<file path="src/rtl/ex_muldiv_pkg.sv">
// ex_muldiv_pkg: shared widths and encodings for the MULDIV/ALU adder arbiter
package ex_muldiv_pkg;
  localparam int ADDER_W = 35;
  typedef enum logic {ARB_IDLE = 1'b0, ARB_LOCK = 1'b1} arb_state_e;
  typedef enum logic {OWN_ALU = 1'b0, OWN_MDV = 1'b1} owner_e;
endpackage

</file>
<file path="src/rtl/ex_muldiv_lock_wdog.sv">
// ex_muldiv_lock_wdog: lock hold counter, watchdog expiry and sticky error flag
module ex_muldiv_lock_wdog #(
  parameter int MAX_LOCK = 40
) (
  input  logic clk,
  input  logic rst_n,
  input  logic clr,
  input  logic lock,
  input  logic exit_evt,
  output logic expire,
  output logic lock_err
);
  logic [5:0] lock_cnt_q, lock_cnt_d;
  logic lock_err_q, lock_err_d;
  always_comb begin
    expire = lock & ~exit_evt & (lock_cnt_q == 6'(MAX_LOCK - 1));
    lock_cnt_d = clr ? 6'd0 : (lock && lock_cnt_q != 6'h3f) ? lock_cnt_q + 6'd1 : lock_cnt_q;
    lock_err_d = lock_err_q | expire;
  end
  always_ff @(posedge clk) begin
    if (!rst_n) begin
      lock_cnt_q <= '0;
      lock_err_q <= 1'b0;
    end else begin
      lock_cnt_q <= lock_cnt_d;
      lock_err_q <= lock_err_d;
    end
  end
  assign lock_err = lock_err_q;
endmodule

</file>
<file path="src/rtl/ex_muldiv_dpath_arb.sv">
// ex_muldiv_dpath_arb: shares the execution adder between ALU and MULDIV with a MULDIV lock
module ex_muldiv_dpath_arb
  import ex_muldiv_pkg::*;
#(
  parameter int ADDER_W  = ex_muldiv_pkg::ADDER_W,
  parameter int MAX_LOCK = 40
) (
  input  logic               clk,
  input  logic               rst_n,
  input  logic               alu_req_valid,
  output logic               alu_req_ready,
  input  logic [ADDER_W-1:0] alu_req_op1,
  input  logic [ADDER_W-1:0] alu_req_op2,
  input  logic               alu_req_add,
  input  logic               alu_req_sub,
  output logic [ADDER_W-1:0] alu_res,
  input  logic               muldiv_req_valid,
  output logic               muldiv_req_ready,
  input  logic [ADDER_W-1:0] muldiv_req_op1,
  input  logic [ADDER_W-1:0] muldiv_req_op2,
  input  logic               muldiv_req_add,
  input  logic               muldiv_req_sub,
  input  logic               muldiv_req_last,
  output logic [ADDER_W-1:0] muldiv_res,
  input  logic               flush_pulse,
  output logic [ADDER_W-1:0] dp_op1,
  output logic [ADDER_W-1:0] dp_op2,
  output logic               dp_add,
  output logic               dp_sub,
  input  logic [ADDER_W-1:0] dp_res,
  output logic               dp_owner,
  output logic               mdv_locked,
  output logic               lock_err
);
  arb_state_e state_q, state_d;
  logic last_grant_q, last_grant_d;
  logic in_lock, mdv_ok, g_mdv, g_alu, exit_evt, expire, clr;
  always_comb begin
    in_lock = state_q == ARB_LOCK;
    mdv_ok = rst_n & muldiv_req_valid & ~flush_pulse;
    g_mdv = mdv_ok & (in_lock | ~alu_req_valid | ~last_grant_q);
    g_alu = rst_n & ~in_lock & alu_req_valid & ~g_mdv;
    exit_evt = flush_pulse | (g_mdv & muldiv_req_last);
    clr = ~in_lock & g_mdv & ~muldiv_req_last;
    state_d = in_lock ? ((exit_evt | expire) ? ARB_IDLE : ARB_LOCK) : (clr ? ARB_LOCK : ARB_IDLE);
    last_grant_d = g_mdv ? 1'b1 : g_alu ? 1'b0 : last_grant_q;
  end
  always_ff @(posedge clk) begin
    if (!rst_n) begin
      state_q <= ARB_IDLE;
      last_grant_q <= 1'b0;
    end else begin
      state_q <= state_d;
      last_grant_q <= last_grant_d;
    end
  end
  ex_muldiv_lock_wdog #(.MAX_LOCK(MAX_LOCK)) u_wdog (
    .clk(clk),
    .rst_n(rst_n),
    .clr(clr),
    .lock(in_lock),
    .exit_evt(exit_evt),
    .expire(expire),
    .lock_err(lock_err)
  );
  assign alu_req_ready = g_alu;
  assign muldiv_req_ready = g_mdv;
  assign dp_op1 = g_mdv ? muldiv_req_op1 : g_alu ? alu_req_op1 : '0;
  assign dp_op2 = g_mdv ? muldiv_req_op2 : g_alu ? alu_req_op2 : '0;
  assign dp_add = g_mdv ? muldiv_req_add : g_alu & alu_req_add;
  assign dp_sub = g_mdv ? muldiv_req_sub : g_alu & alu_req_sub;
  assign dp_owner = g_mdv ? OWN_MDV : OWN_ALU;
  assign mdv_locked = in_lock;
  assign alu_res = dp_res;
  assign muldiv_res = dp_res;
endmodule

</file>
<file path="config.mk">
export PLATFORM = asap7
export DESIGN_NAME = ex_muldiv_dpath_arb
export DESIGN_NICKNAME = d
export VERILOG_FILES = /design/src/rtl/ex_muldiv_pkg.sv /design/src/rtl/ex_muldiv_lock_wdog.sv /design/src/rtl/ex_muldiv_dpath_arb.sv
export SDC_FILE = /design/constraint.sdc
export NUM_CORES = 1
export LEC_CHECK = 0
export BUFFER_PORTS_ARGS = -buffer_cell BUFx2_ASAP7_75t_R
export CORE_AREA = 0.5 0.5 11 11.2
export CORNER = WC
export CTS_CLUSTER_DIAMETER = 10
export DETAILED_ROUTE_END_ITERATION = 8
export DIE_AREA = 0 0 11.5 11.7
export PLACE_DENSITY = 0.79
export SYNTH_ARGS = -nofsm -noshare
export SYNTH_HDL_FRONTEND = slang
export SYNTH_SLANG_ARGS = --single-unit
export TNS_END_PERCENT = 5
</file>
<file path="constraint.sdc">
# times in ps, capacitances in fF
create_clock -name clk -period 530 [get_ports clk]
set_input_delay 106 -clock clk [delete_from_list [all_inputs] [get_ports clk]]
set_output_delay 106 -clock clk [all_outputs]
set_load 1 [all_outputs]
</file>
### Word level (Yosys, flattened, before mapping)

Index checks and enable logic that the tools add are counted.

| word-level totals | value |
|---|---|
| register bits after elaboration | 9 |
| output and inout port bits | 147 |
| logic and storage cells | 48 |

| operators by class | value |
|---|---|
| $add $sub $neg | 1 |
| eq/ne operators | 2 |
| muxes and demuxes | 12 |
| bitwise operators | 26 |
| reductions and logical operators | 3 |

Operators by type and width:

| kind | count |
|---|---|
| two-way mux 35 bit | 4 |
| bitwise AND 1 bit | 13 |
| two-way mux 1 bit | 8 |
| NOT 1 bit | 8 |
| adder 6 x 1 -> 6 bit (second input constant) | 1 |
| == test 6 bit (second input constant) | 1 |
| inequality test 6 bit (second input constant) | 1 |
| bitwise OR 1 bit | 5 |
| nonzero test 2 bit | 1 |
| OR reduction 2 bit | 1 |
| logical AND 1 bit | 1 |

### Longest topological paths before layout

Gate-level depths: netlist (run 1).

| logic depth | value |
|---|---|
| depth in word-level cells | 12 |
| gate-level depth with buffers | 7 |
| mapped depth without buffers | 4 |

### Cells and area by module

A second synthesis (run 1) with hierarchy kept.

| second synthesis, totals | value |
|---|---|
| cell total of the unflattened synthesis | 298 |
| area total of the unflattened synthesis | 30.705 µm² |

By module, submodules not included:

| module | times used | cells an instance | area an instance (µm²) |
|---|---|---|---|
| ex_muldiv_dpath_arb | 1 | 257 | 25.471 |
| ex_muldiv_lock_wdog | 1 | 41 | 5.234 |

### Worst setup path before layout (run 1)

No wires, ideal clock.

| timing | value |
|---|---|
| path type | input to output |
| start point | in muldiv_req_valid |
| end point | out dp_op1[10] |
| data arrival time | 335.6 ps |
| data required time | 424.0 ps |
| slack | 88.4 ps |
| stages on the path | 7 |
| path through | INVx1 -> OR3x1 -> AND4x2 -> BUFx3 -> BUFx2 -> AO32x1 -> BUFx3 |

| on the way | value |
|---|---|
| longest elaborated chain between the ends | 7 |

RTL lines:

| item | line | text |
|---|---|---|
| start, declared | ex_muldiv_dpath_arb.sv:17 | `input logic muldiv_req_valid,` |
| bitwise AND 1 bit (*) (2 in a row) | ex_muldiv_dpath_arb.sv:40 | `mdv_ok = rst_n & muldiv_req_valid & ~flush_pulse;` |
| bitwise AND 1 bit (*) | ex_muldiv_dpath_arb.sv:41 | `g_mdv = mdv_ok & (in_lock \| ~alu_req_valid \| ~last_grant_q);` |
| NOT 1 bit | ex_muldiv_dpath_arb.sv:42 | `g_alu = rst_n & ~in_lock & alu_req_valid & ~g_mdv;` |
| bitwise AND 1 bit | ex_muldiv_dpath_arb.sv:42 |  |
| two-way mux 35 bit | ex_muldiv_dpath_arb.sv:68 | `assign dp_op1 = g_mdv ? muldiv_req_op1 : g_alu ? alu_req_op1 : '0;` |
| two-way mux 35 bit (*) | ex_muldiv_dpath_arb.sv:68 |  |
| end, declared | ex_muldiv_dpath_arb.sv:26 | `output logic [ADDER_W-1:0] dp_op1,` |

Every way passes the cells marked *; elsewhere a longest branch is shown, timed or not.

### Worst setup path after layout (run 1)

| timing | value |
|---|---|
| start point | reg state_q (netlist: mdv_locked) |
| end point | out dp_op1[25] |

| on the way | value |
|---|---|
| longest elaborated chain between the ends | 7 |
| elaborated cells between the ends (all ways) | 10 |
| those cells by class | mux (2); bitwise (8) |

RTL lines:

| item | line | text |
|---|---|---|
| start, declared | ex_muldiv_dpath_arb.sv:35 | `arb_state_e state_q, state_d;` |
| start signal, assigned | ex_muldiv_dpath_arb.sv:53 | `state_q <= state_d;` |
| bitwise OR 1 bit (2 in a row) | ex_muldiv_dpath_arb.sv:41 |  |
| bitwise AND 1 bit | ex_muldiv_dpath_arb.sv:41 |  |
| NOT 1 bit | ex_muldiv_dpath_arb.sv:42 |  |
| bitwise AND 1 bit | ex_muldiv_dpath_arb.sv:42 |  |
| two-way mux 35 bit | ex_muldiv_dpath_arb.sv:68 |  |
| two-way mux 35 bit (*) | ex_muldiv_dpath_arb.sv:68 |  |

Marks and branches as above.

==> reports/metrics.cfg, run 1 <==
[logic_synthesis]
avgSynthCellArea_um2 = 0.101
synth.distinct_cells = 24
syn_area_um2 = 30.3
synth-async-reset-ratio_pct = 0
ys_seq_elements = 9
synth.most_common_cell = BUFx2
synth_top_cell_by_area = AO32x1
yosys_warnings = 1
synth_top_area_share_pct = 28.1
synth_seq_area_share_pct = 8.66
synth_top_cells_by_area = AO32x1 (28%), BUFx2 (26%), BUFx3 (15%), DFFHQNx1 (8.7%), BUFx12f (6.1%)
synthTopCellsByCount = BUFx2 (110), AO32x1 (73), BUFx3 (53)
syn_inst = 301
synth_nets = 486
synth-main-ff-cell = DFFHQNx1

[pwr]
total_power_uw = 67.7
power.density_mw_per_mm2 = 1930
leakage_uw = 0.461
clkPwrFrac_pct = 16.9
seq_power_share_pct = 24.5
power.internal_uw = 46.4
swShare_pct = 30.8
ir_drop_mv = 0.464
switching_power_uw = 20.9
comb_power_share_pct = 58.7

[min_path]
hold_path_class = register to register

[global_routing]
grt_usage_pct = 6.89
grt_pass1_wl_um = 1260
grt_max_degree = 43
overflow = 0
grt_pass1_vias = 2981

[floorplan]
dieWidth_um = 11.5
io_pins = 332
die_area_um2 = 135
initial_core_util_pct = 27.6
rows = 39
die_h_um = 11.7
core_um2 = 110

[cells_and_area]
syn2layout_area_growth_pct = 15.6
drive_above_1_share_pct = 69.3
nFillCells = 482
multiInputGateArea_um2 = 12.0
seqCellArea_um2 = 2.64
fin_nets = 551
n_antenna_cell = 0
stdcell_area_um2 = 35.0

[route]
drc = 0
routed_wl_um = 843
via_per_inst = 6.95
routedWlPerCell_um = 1.90
firstDrtPassIters = 4
drt_iter0_drc = 51
ant_nets = 0
vias = 3078

[place]
placed_area_um2 = 34.6
place_hpwl_um = 690
io_buffers = 226
routabilityCongestion = 0.541

[critical_path]
worstSetupPathType = register to output pin
critical_path.slowest_cell = DFFHQNx2
crit_path_end_kind = output pin
start_kind = register
crit_family = buffers and inverters
max_stage_delay_ps = 111
cp_num_buf_inv = 3
crit_chain = INVx8 -> OR3x2 -> BUFx3 -> AO32x1 -> BUFx2
critical_path.max_fanout = 42
cp_data_required_time_ps = 424
crit_arrival_ps = 423

[clocking]
cts_buffer_depth = 2
clk_pin_slew_ps = 28
clock-sinks = 9
ctsRootBufferMaster = BUFx2
htreeDepth = 1
cts_tree = done
clock_latency_ps = 57
cts_buffers = 3

[sta]
relSlewSlack_pct = 52.6
fin_crit_ps = 529
drv_slew = 0
setup_violations = 0
finalCritPeriodShare_pct = 99.8
fmax_mhz = 1890
fin_skew_ps = 3.65
tightest_slew_ps = 152
grt_setup_unrepaired = yes
final_hold_viol_count = 0

[outcome]
status = completed

[job]
maxCapViolCount = 0

[final timing paths]
check                        startpoint                                 to  slack (ps)  depth (start not counted)
min          u_wdog.lock_err$_SDFF_PN0_         u_wdog.lock_err$_SDFF_PN0_          79                          1
max reg2reg       mdv_locked$_SDFF_PN0_  u_wdog.lock_cnt_q[2]$_SDFFE_PP0P_         151                          5
max               mdv_locked$_SDFF_PN0_                         dp_op1[25]           1                          5
min reg2reg  u_wdog.lock_err$_SDFF_PN0_         u_wdog.lock_err$_SDFF_PN0_          79                          1
[power groups by stage]
stage          Combinational [µW]  Sequential, µW  Clock (µW)
4_1_cts                      39.8            16.6        11.6
2_1_floorplan                36.4            17.0           0
6_report                     39.7            16.6        11.4
3_5_place_dp                 39.5            17.2           0
5_1_grt                      41.5            16.6        12.4
3_3_place_gp                 38.9            17.2           0
[repair_timing]
item | in CTS | in global routing
cloned | 0 | 0
hold buffers | 0 | 0
resized for setup | 1 | 2
setup endpoints to repair | 74 | 41
setup buffers | 1 | 0
[registers in the layout, summed over array words and instances (netlist names)]
signal	count
last_grant_q	1
mdv_locked	1
u_wdog.lock_cnt_q	6
u_wdog.lock_err	1
[per-stage QoR]
stage / hold slack, ps / TNS, ps / setup slack (ps) / instances / util, %
3_3_place_gp: 79.4 / 0 / 36.5 / 438 / 31.5
4_1_cts: 78.8 / 0 / 1.72 / 443 / 31.9
6_report: 79.2 / 0 / 1.20 / 443 / 31.9
3_5_place_dp: 79.4 / 0 / 33.7 / 438 / 31.5
5_1_grt: 76.0 / -43.0 / -8.12 / 443 / 31.9
2_1_floorplan: 75.9 / 0 / 88.4 / 301 / -
[layer usage]
metal | wire length [µm] | GRT usage [%] | part of all wire [%]
M7 | 0 | 0 | 0
M6 | 17 | 1.53 | 2.0
M5 | 101 | 3.87 | 12
M4 | 142 | 3.92 | 17
M3 | 349 | 12.8 | 41
M2 | 232 | 12.6 | 28
[cells by family (layout without fill, tap and decap cells)]
| logic type | count (synthesis) | after routing | share of synthesized area, % |
|---|---|---|---|
| buf+inv | 187 | 251 | 52.0 |
| xor+xnor | 1 | 1 | 0.529 |
| flops | 9 | 9 | 8.66 |
| compound gates | 84 | 84 | 32.1 |
| simple gates | 20 | 20 | 6.69 |
[cell type report]
type	instances	share of cell area (%)
Timing Repair Buffer	234	49.0
Tap cell	78	6.49
Clock buffer	4	0.832
Multi-Input combinational cell	105	34.2
Sequential cell	9	7.53
Inverter	13	1.91
[cell usage in the layout, fill, tap and decap left out, drive strengths merged]
cell / instances
NOR2: 1
BUF: 238
OR3: 5
OR2: 1
OA21: 2
AND3: 4
AO32: 73
OA211: 4
AND4: 2
AO21: 1
INV: 13
NOR3: 2
NAND2: 2
OR4: 3
OAI21: 2
XNOR2: 1
DFFHQN: 9
AOI21: 2
(Power assumes the default switching activity.)
==> run 2: changes to the inputs <==
--- a/config.mk
+++ b/config.mk
@@ -13,3 +13,3 @@
 export DIE_AREA = 0 0 11.5 11.7
-export PLACE_DENSITY = 0.79
+export PLACE_DENSITY = 0.82
 export SYNTH_ARGS = -nofsm -noshare
==> constraint.sdc (replaced) <==
# times in ps, capacitances in fF
create_clock -name clk -period 429 [get_ports clk]
set_input_delay 21.45 -clock clk [delete_from_list [all_inputs] [get_ports clk]]
set_output_delay 21.45 -clock clk [all_outputs]
set_load 1 [all_outputs]
==> reports/metrics.cfg, run 2 (synthesis results as in run 1) <==
[route]
drc = 0  ; unchanged
wl_m3_um = 366  ; +4.9%
vias = 3061  ; -0.55%
firstDrtPassIters = 4  ; unchanged
wl_m2_um = 245  ; +5.6%
drt_iter0_drc = 82  ; +61%
routedWlPerCell_um = 1.95  ; +2.7%
routed_wl_um = 868  ; +3.0%
route.m4.wl_um = 159  ; +12%
ant_nets = 0  ; unchanged
via_per_inst = 6.89  ; -0.78%

[cells_and_area]
fin_nets = 552  ; +0.18%
syn2layout_area_growth_pct = 16.5
postLayoutCoreUtil_pct = 32.2  ; +0.24 points
layout_commonest_cell = BUFx2
n_antenna_cell = 0  ; unchanged
largest_register = u_wdog.lock_cnt_q
largest_register_ffs = 6  ; unchanged
mostFrequentLayoutCells = BUFx2 (233), AO32x1 (73), INVx1 (12)
drive_above_1_share_pct = 69.1  ; -0.19 points

[sta]
fmax_mhz = 2380
final_hold_viol_count = 0  ; unchanged
setup-tns-final_ps = 0  ; unchanged
setup_violations = 0  ; unchanged
fin_skew_ps = 3.92  ; +0.268 ps
tightest_slew_ps = 154  ; +1.95 ps
finalCritPeriodShare_pct = 98.1
setup_slack_ps = 8.35  ; +7.14 ps
fin_crit_ps = 421
grt_setup_unrepaired = yes
whs_ps = 9.48  ; -69.7 ps
relSlewSlack_pct = 52.0  ; -0.61 points
drv_slew = 0  ; unchanged

[clocking]
clock_latency_ps = 57  ; about the same
htreeDepth = 1  ; unchanged
clock-sinks = 9  ; unchanged
cts_buffers = 3  ; unchanged
clk_pin_slew_ps = 26  ; -2 ps
cts_tree = done
ctsRootBufferMaster = BUFx2
cts_buffer_depth = 2  ; unchanged

[floorplan]
die_h_um = 11.7  ; unchanged
rows = 39  ; unchanged
dieWidth_um = 11.5  ; unchanged
io_pins = 332  ; unchanged
initial_core_util_pct = 27.6  ; unchanged
core_um2 = 110  ; unchanged
die_area_um2 = 135  ; unchanged

[global_routing]
grt_pass1_vias = 2998  ; +0.57%
grt_usage_pct = 7.07  ; +0.18 points
grt_pass1_wl_um = 1290  ; +2.4%
overflow = 0  ; unchanged
grt_max_degree = 42  ; -2.3%

[pwr]
total_power_uw = 84.0  ; +24%
power.density_mw_per_mm2 = 2380  ; +23%
ir_drop_mv = 0.708  ; +52%
leakage_uw = 0.468  ; +1.5%

[place]
place_hpwl_um = 722  ; +4.7%
routabilityCongestion = 0.566  ; +4.6%
place_ws_ps = 43.2  ; +9.52 ps
io_buffers = 226  ; unchanged

[critical_path]
cp_data_required_time_ps = 408  ; -16 ps
crit_arrival_ps = 399  ; -24 ps
critical_path.slowest_cell = DFFHQNx1
crit_chain = BUFx6f -> INVx8 -> OR3x2 -> BUFx4f -> AO32x1 -> BUFx2
crit_path_end_kind = output pin
start_kind = register
max_stage_delay_ps = 81  ; -30 ps
critical_path.max_fanout = 40  ; -4.8%
worstSetupPathType = register to output pin

[job]
maxCapViolCount = 0  ; unchanged

[outcome]
status = completed

[min_path]
hold_path_class = input port to register

## run 2: cell count changes in the layout (fill, tap and decap cells not counted), sizes merged
cell / change
BUF: +1
## run 2: report_power, final
| group | switching, µW | internal (µW) |
|---|---|---|
| clock | 6.70 | 7.32 |
| sequential | 0.257 | 20.0 |
| combinational | 18.9 | 30.3 |
## run 2: final cells by class
type / count / area (µm²)
Fill cell: 492 / 74.4
Timing Repair Buffer: 235 / 17.5
Multi-Input combinational cell: 105 / 12.0
Sequential cell: 9 / 2.62
Tap cell: 78 / 2.27
Inverter: 13 / 0.671
Clock buffer: 4 / 0.292
## run 2: per-layer routing
| metal | track usage [%] | part of all wire (%) |
|---|---|---|
| M2 | 13.6 | 28 |
| M3 | 13.1 | 42 |
| M4 | 4.77 | 18 |
| M5 | 3.19 | 11 |
| M6 | 0.431 | 0.35 |
| M7 | 0 | 0 |
## run 2: path summary, 6_finish.rpt
path | from | slack, ps | end | cells after the start
setup / recovery | mdv_locked$_SDFF_PN0_ | 8 | dp_op1[20] | 6
hold / removal | flush_pulse | 9 | u_wdog.lock_err$_SDFF_PN0_ | 3
setup reg to reg | mdv_locked$_SDFF_PN0_ | 59 | u_wdog.lock_cnt_q[3]$_SDFFE_PP0P_ | 6
hold reg to reg | u_wdog.lock_err$_SDFF_PN0_ | 81 | u_wdog.lock_err$_SDFF_PN0_ | 1
## run 2: what timing repair did
action                                  CTS  global route
setup buffers                             1             0
gates resized for setup                   2             8
cloned                                    0             0
endpoints found under the setup margin   60            58
pin swaps                                 0             0
hold endpoints to repair                  1             0
hold buffers                              1             0
## run 2: worst max-delay path, delay by kind of cell (launching register included)
kind	cells	cell delay, ps
compound gates	1	62
buf+inv	4	130
flops	1	81
simple gates	1	56
## run 2: per-stage QoR
step / instance area [µm²] / instances
after floorplan: 30.3 / 301
after global placement: 34.6 / 438
after detailed placement: 34.6 / 438
after CTS: 35.1 / 444
after global routing: 35.3 / 444
final: 35.3 / 444
==> run 3: changes to the inputs <==
Settings changed: ABC_AREA set to 1, CAP_MARGIN set to 20, CORE_AREA 0.5 0.5 11 11.2 to 0.5 0.5 11.1 11.3, DIE_AREA 0 0 11.5 11.7 to 0 0 11.6 11.8, PLACE_DENSITY 0.82 to 0.79.
==> reports/metrics.cfg, run 3 <==
[clocking]
cts_tree = done
clock_latency_ps = 59  ; +2 ps
clk_pin_slew_ps = 31  ; +5 ps
cts_buffer_depth = 2  ; unchanged
clock-sinks = 9  ; unchanged
htreeDepth = 1  ; unchanged
ctsRootBufferMaster = BUFx2
cts_buffers = 3  ; unchanged

[cells_and_area]
syn2layout_area_growth_pct = 50.4
mostFrequentLayoutCells = BUFx2 (187), AND2x2 (73), AO21x1 (63)
nFillCells = 530  ; +7.7%
fin_cells = 529  ; +19%
multiInputGateArea_um2 = 17.8  ; +49%
fin_nets = 637  ; +15%
layout_commonest_cell = BUFx2
largest_register_ffs = 6  ; unchanged
seqCellArea_um2 = 2.62  ; unchanged
drive_above_1_share_pct = 74.5  ; +5.4 points
postLayoutCoreUtil_pct = 38.2  ; +6.1 points
n_antenna_cell = 0  ; unchanged
largest_register = u_wdog.lock_cnt_q
stdcell_area_um2 = 42.4  ; +20%

[floorplan]
io_pins = 332  ; unchanged
core_um2 = 111  ; +1.0%
dieWidth_um = 11.6  ; +0.87%
die_h_um = 11.8  ; +0.85%
rows = 39  ; unchanged
die_area_um2 = 137  ; +1.7%
initial_core_util_pct = 25.4  ; -2.2 points

[pwr]
power.density_mw_per_mm2 = 2220  ; -6.7%
clkPwrFrac_pct = 15.6  ; -1.1 points
seq_power_share_pct = 21.4  ; -2.8 points
comb_power_share_pct = 63.0  ; +3.8 points
leakage_uw = 0.691  ; +48%
switching_power_uw = 28.5  ; +10%
swShare_pct = 30.3  ; -0.47 points
ir_drop_mv = 0.693  ; -2.2%
power.internal_uw = 64.9  ; +13%
total_power_uw = 94.1  ; +12%

[route]
ant_nets = 0  ; unchanged
drt_iter0_drc = 23  ; -72%
vias = 3145  ; +2.7%
via_per_inst = 5.95  ; -14%
routedWlPerCell_um = 1.77  ; -9.4%
drc = 0  ; unchanged
firstDrtPassIters = 2  ; -2
routed_wl_um = 937  ; +7.9%

[sta]
fmax_mhz = 2260  ; -4.8%
fin_skew_ps = 4.54  ; +0.624 ps
drv_slew = 0  ; unchanged
setup_violations = 71  ; +71
fin_crit_ps = 442  ; +21.1 ps
grt_setup_unrepaired = yes
relSlewSlack_pct = 69.6  ; +18 points
setup_slack_ps = -12.7  ; -21.1 ps
finalCritPeriodShare_pct = 103  ; +4.9 points
final_hold_viol_count = 0  ; unchanged
tightest_slew_ps = 97.1  ; -56.4 ps

[min_path]
min_path_cells = 4  ; +1
hold_path_class = input port to register

[critical_path]
crit_family = buffers and inverters
start_kind = register
crit_arrival_ps = 420  ; +21 ps
crit_path_end_kind = output pin
worstSetupPathType = register to output pin
worst-path-stages = 9  ; +3
crit_chain = NAND2x2 -> NOR2x1 -> NOR2x2 -> INVx2 -> NAND2x2 -> INVx6 -> BUFx3 -> AO21x1 -> BUFx2
critical_path.slowest_cell = DFFHQNx1
max_stage_delay_ps = 100  ; +19 ps
worst_r2r_path_depth = 7  ; +1
crit_path_frequent_cell = NAND2x2
critical_path.max_fanout = 7  ; -83%
cp_data_required_time_ps = 408  ; about the same
cp_num_buf_inv = 4  ; unchanged

[logic_synthesis]
synth.distinct_cells = 26  ; +8.3%
synth_seq_area_share_pct = 9.31  ; +0.65 points
synth_top_cell_by_area = AND2x2
yosys_warnings = 1  ; unchanged
synth_nets = 481  ; -1.0%
syn_area_um2 = 28.2  ; -7.0%
synth-main-ff-cell = DFFHQNx1
synthTopCellsByCount = BUFx2 (74), AND2x2 (73), AO21x1 (63)
synth-async-reset-ratio_pct = 0  ; unchanged
synth.most_common_cell = BUFx2
ys_seq_elements = 9  ; unchanged
synth_top_area_share_pct = 22.7  ; -5.4 points
synth_top_cells_by_area = AND2x2 (23%), AO21x1 (20%), BUFx2 (19%), DFFHQNx1 (9.3%), AOI21x1 (3.3%)
syn_inst = 296  ; -1.7%
avgSynthCellArea_um2 = 0.0952  ; -5.4%

[place]
io_buffers = 226  ; unchanged
placed_area_um2 = 40.5  ; +17%
routabilityCongestion = 0.545  ; -3.7%
placed_cells = 519  ; +18%
place_ws_ps = 35.9  ; -7.32 ps
place_hpwl_um = 805  ; +12%

[global_routing]
grt_max_degree = 44  ; +4.8%
grt_usage_pct = 7.58  ; +0.51 points
overflow = 0  ; unchanged
grt_pass1_vias = 3175  ; +5.9%
grt_pass1_wl_um = 1370  ; +6.3%

[outcome]
failed_checks = setup timing
status = finished with violations

[job]
maxCapViolCount = 0  ; unchanged

## run 3: worst paths after layout
| kind | from | end | slack, ps |
|---|---|---|---|
| hold / removal | muldiv_req_last | u_wdog.lock_err$_SDFF_PN0_ | 10 |
| setup / recovery | mdv_locked$_SDFF_PN0_ | dp_op2[22] | -13 |
| setup reg to reg | mdv_locked$_SDFF_PN0_ | u_wdog.lock_cnt_q[1]$_SDFFE_PP0P_ | 67 |
| hold reg to reg | u_wdog.lock_err$_SDFF_PN0_ | u_wdog.lock_err$_SDFF_PN0_ | 80 |
## run 3: routing by layer
metal	up-vias	GRT usage (%)	wire, µm
M1	1192	-	-
M2	1426	13.9	265
M3	277	13.9	376
M4	202	3.67	143
M5	48	4.98	129
M6	0	1.99	22
M7	-	0	0
## run 3: layout make-up
| type | count | share of cell area, % |
|---|---|---|
| inverter | 12 | 1.48 |
| tap | 78 | 5.36 |
| sequential | 9 | 6.19 |
| timing repair buffer | 237 | 44.0 |
| multi-input combinational | 188 | 42.1 |
| clock buffer | 4 | 0.688 |
| timing repair inverter | 1 | 0.206 |
## run 3: power by group through the flow
stage                     Sequential [µW]  Clock [µW]  Combinational [µW]
after CTS                            20.1        14.5                59.2
final                                20.1        14.7                59.3
after floorplan                      20.7           0                35.4
after global placement               20.8           0                54.2
after detailed placement             20.9           0                54.8
after global routing                 20.1        15.5                61.9
## run 3: cells by family (layout without fill, tap and decap cells)
kind of cell | count (synthesis) | after routing | share of synthesized area [%]
XOR/XNOR | 3 | 3 | 1.71
flip-flops | 9 | 9 | 9.31
AND/OR/NAND/NOR | 102 | 102 | 34.4
AO/OA/AOI/OAI | 83 | 83 | 27.3
buffers and inverters | 99 | 254 | 27.4
## run 3: timing repair
action,in CTS,in global routing
gates cloned,1,0
hold buffers,0,0
gates resized for setup,55,3
setup endpoints to repair,72,72
pin swaps,41,12
setup buffers,3,2
## run 3: worst min-delay path: cells and delay by family
kind	cells	cell delay [ps]
buffers and inverters	1	23
AND/OR/NAND/NOR	1	16
AO/OA/AOI/OAI	2	31
## run 3: per-stage QoR
stage	hold slack, ps	setup TNS, ps
floorplan	45.0	0
global placement	42.9	0
detailed placement	42.9	0
CTS	11.1	-497
global route	11.2	-1678
finish	10.1	-518
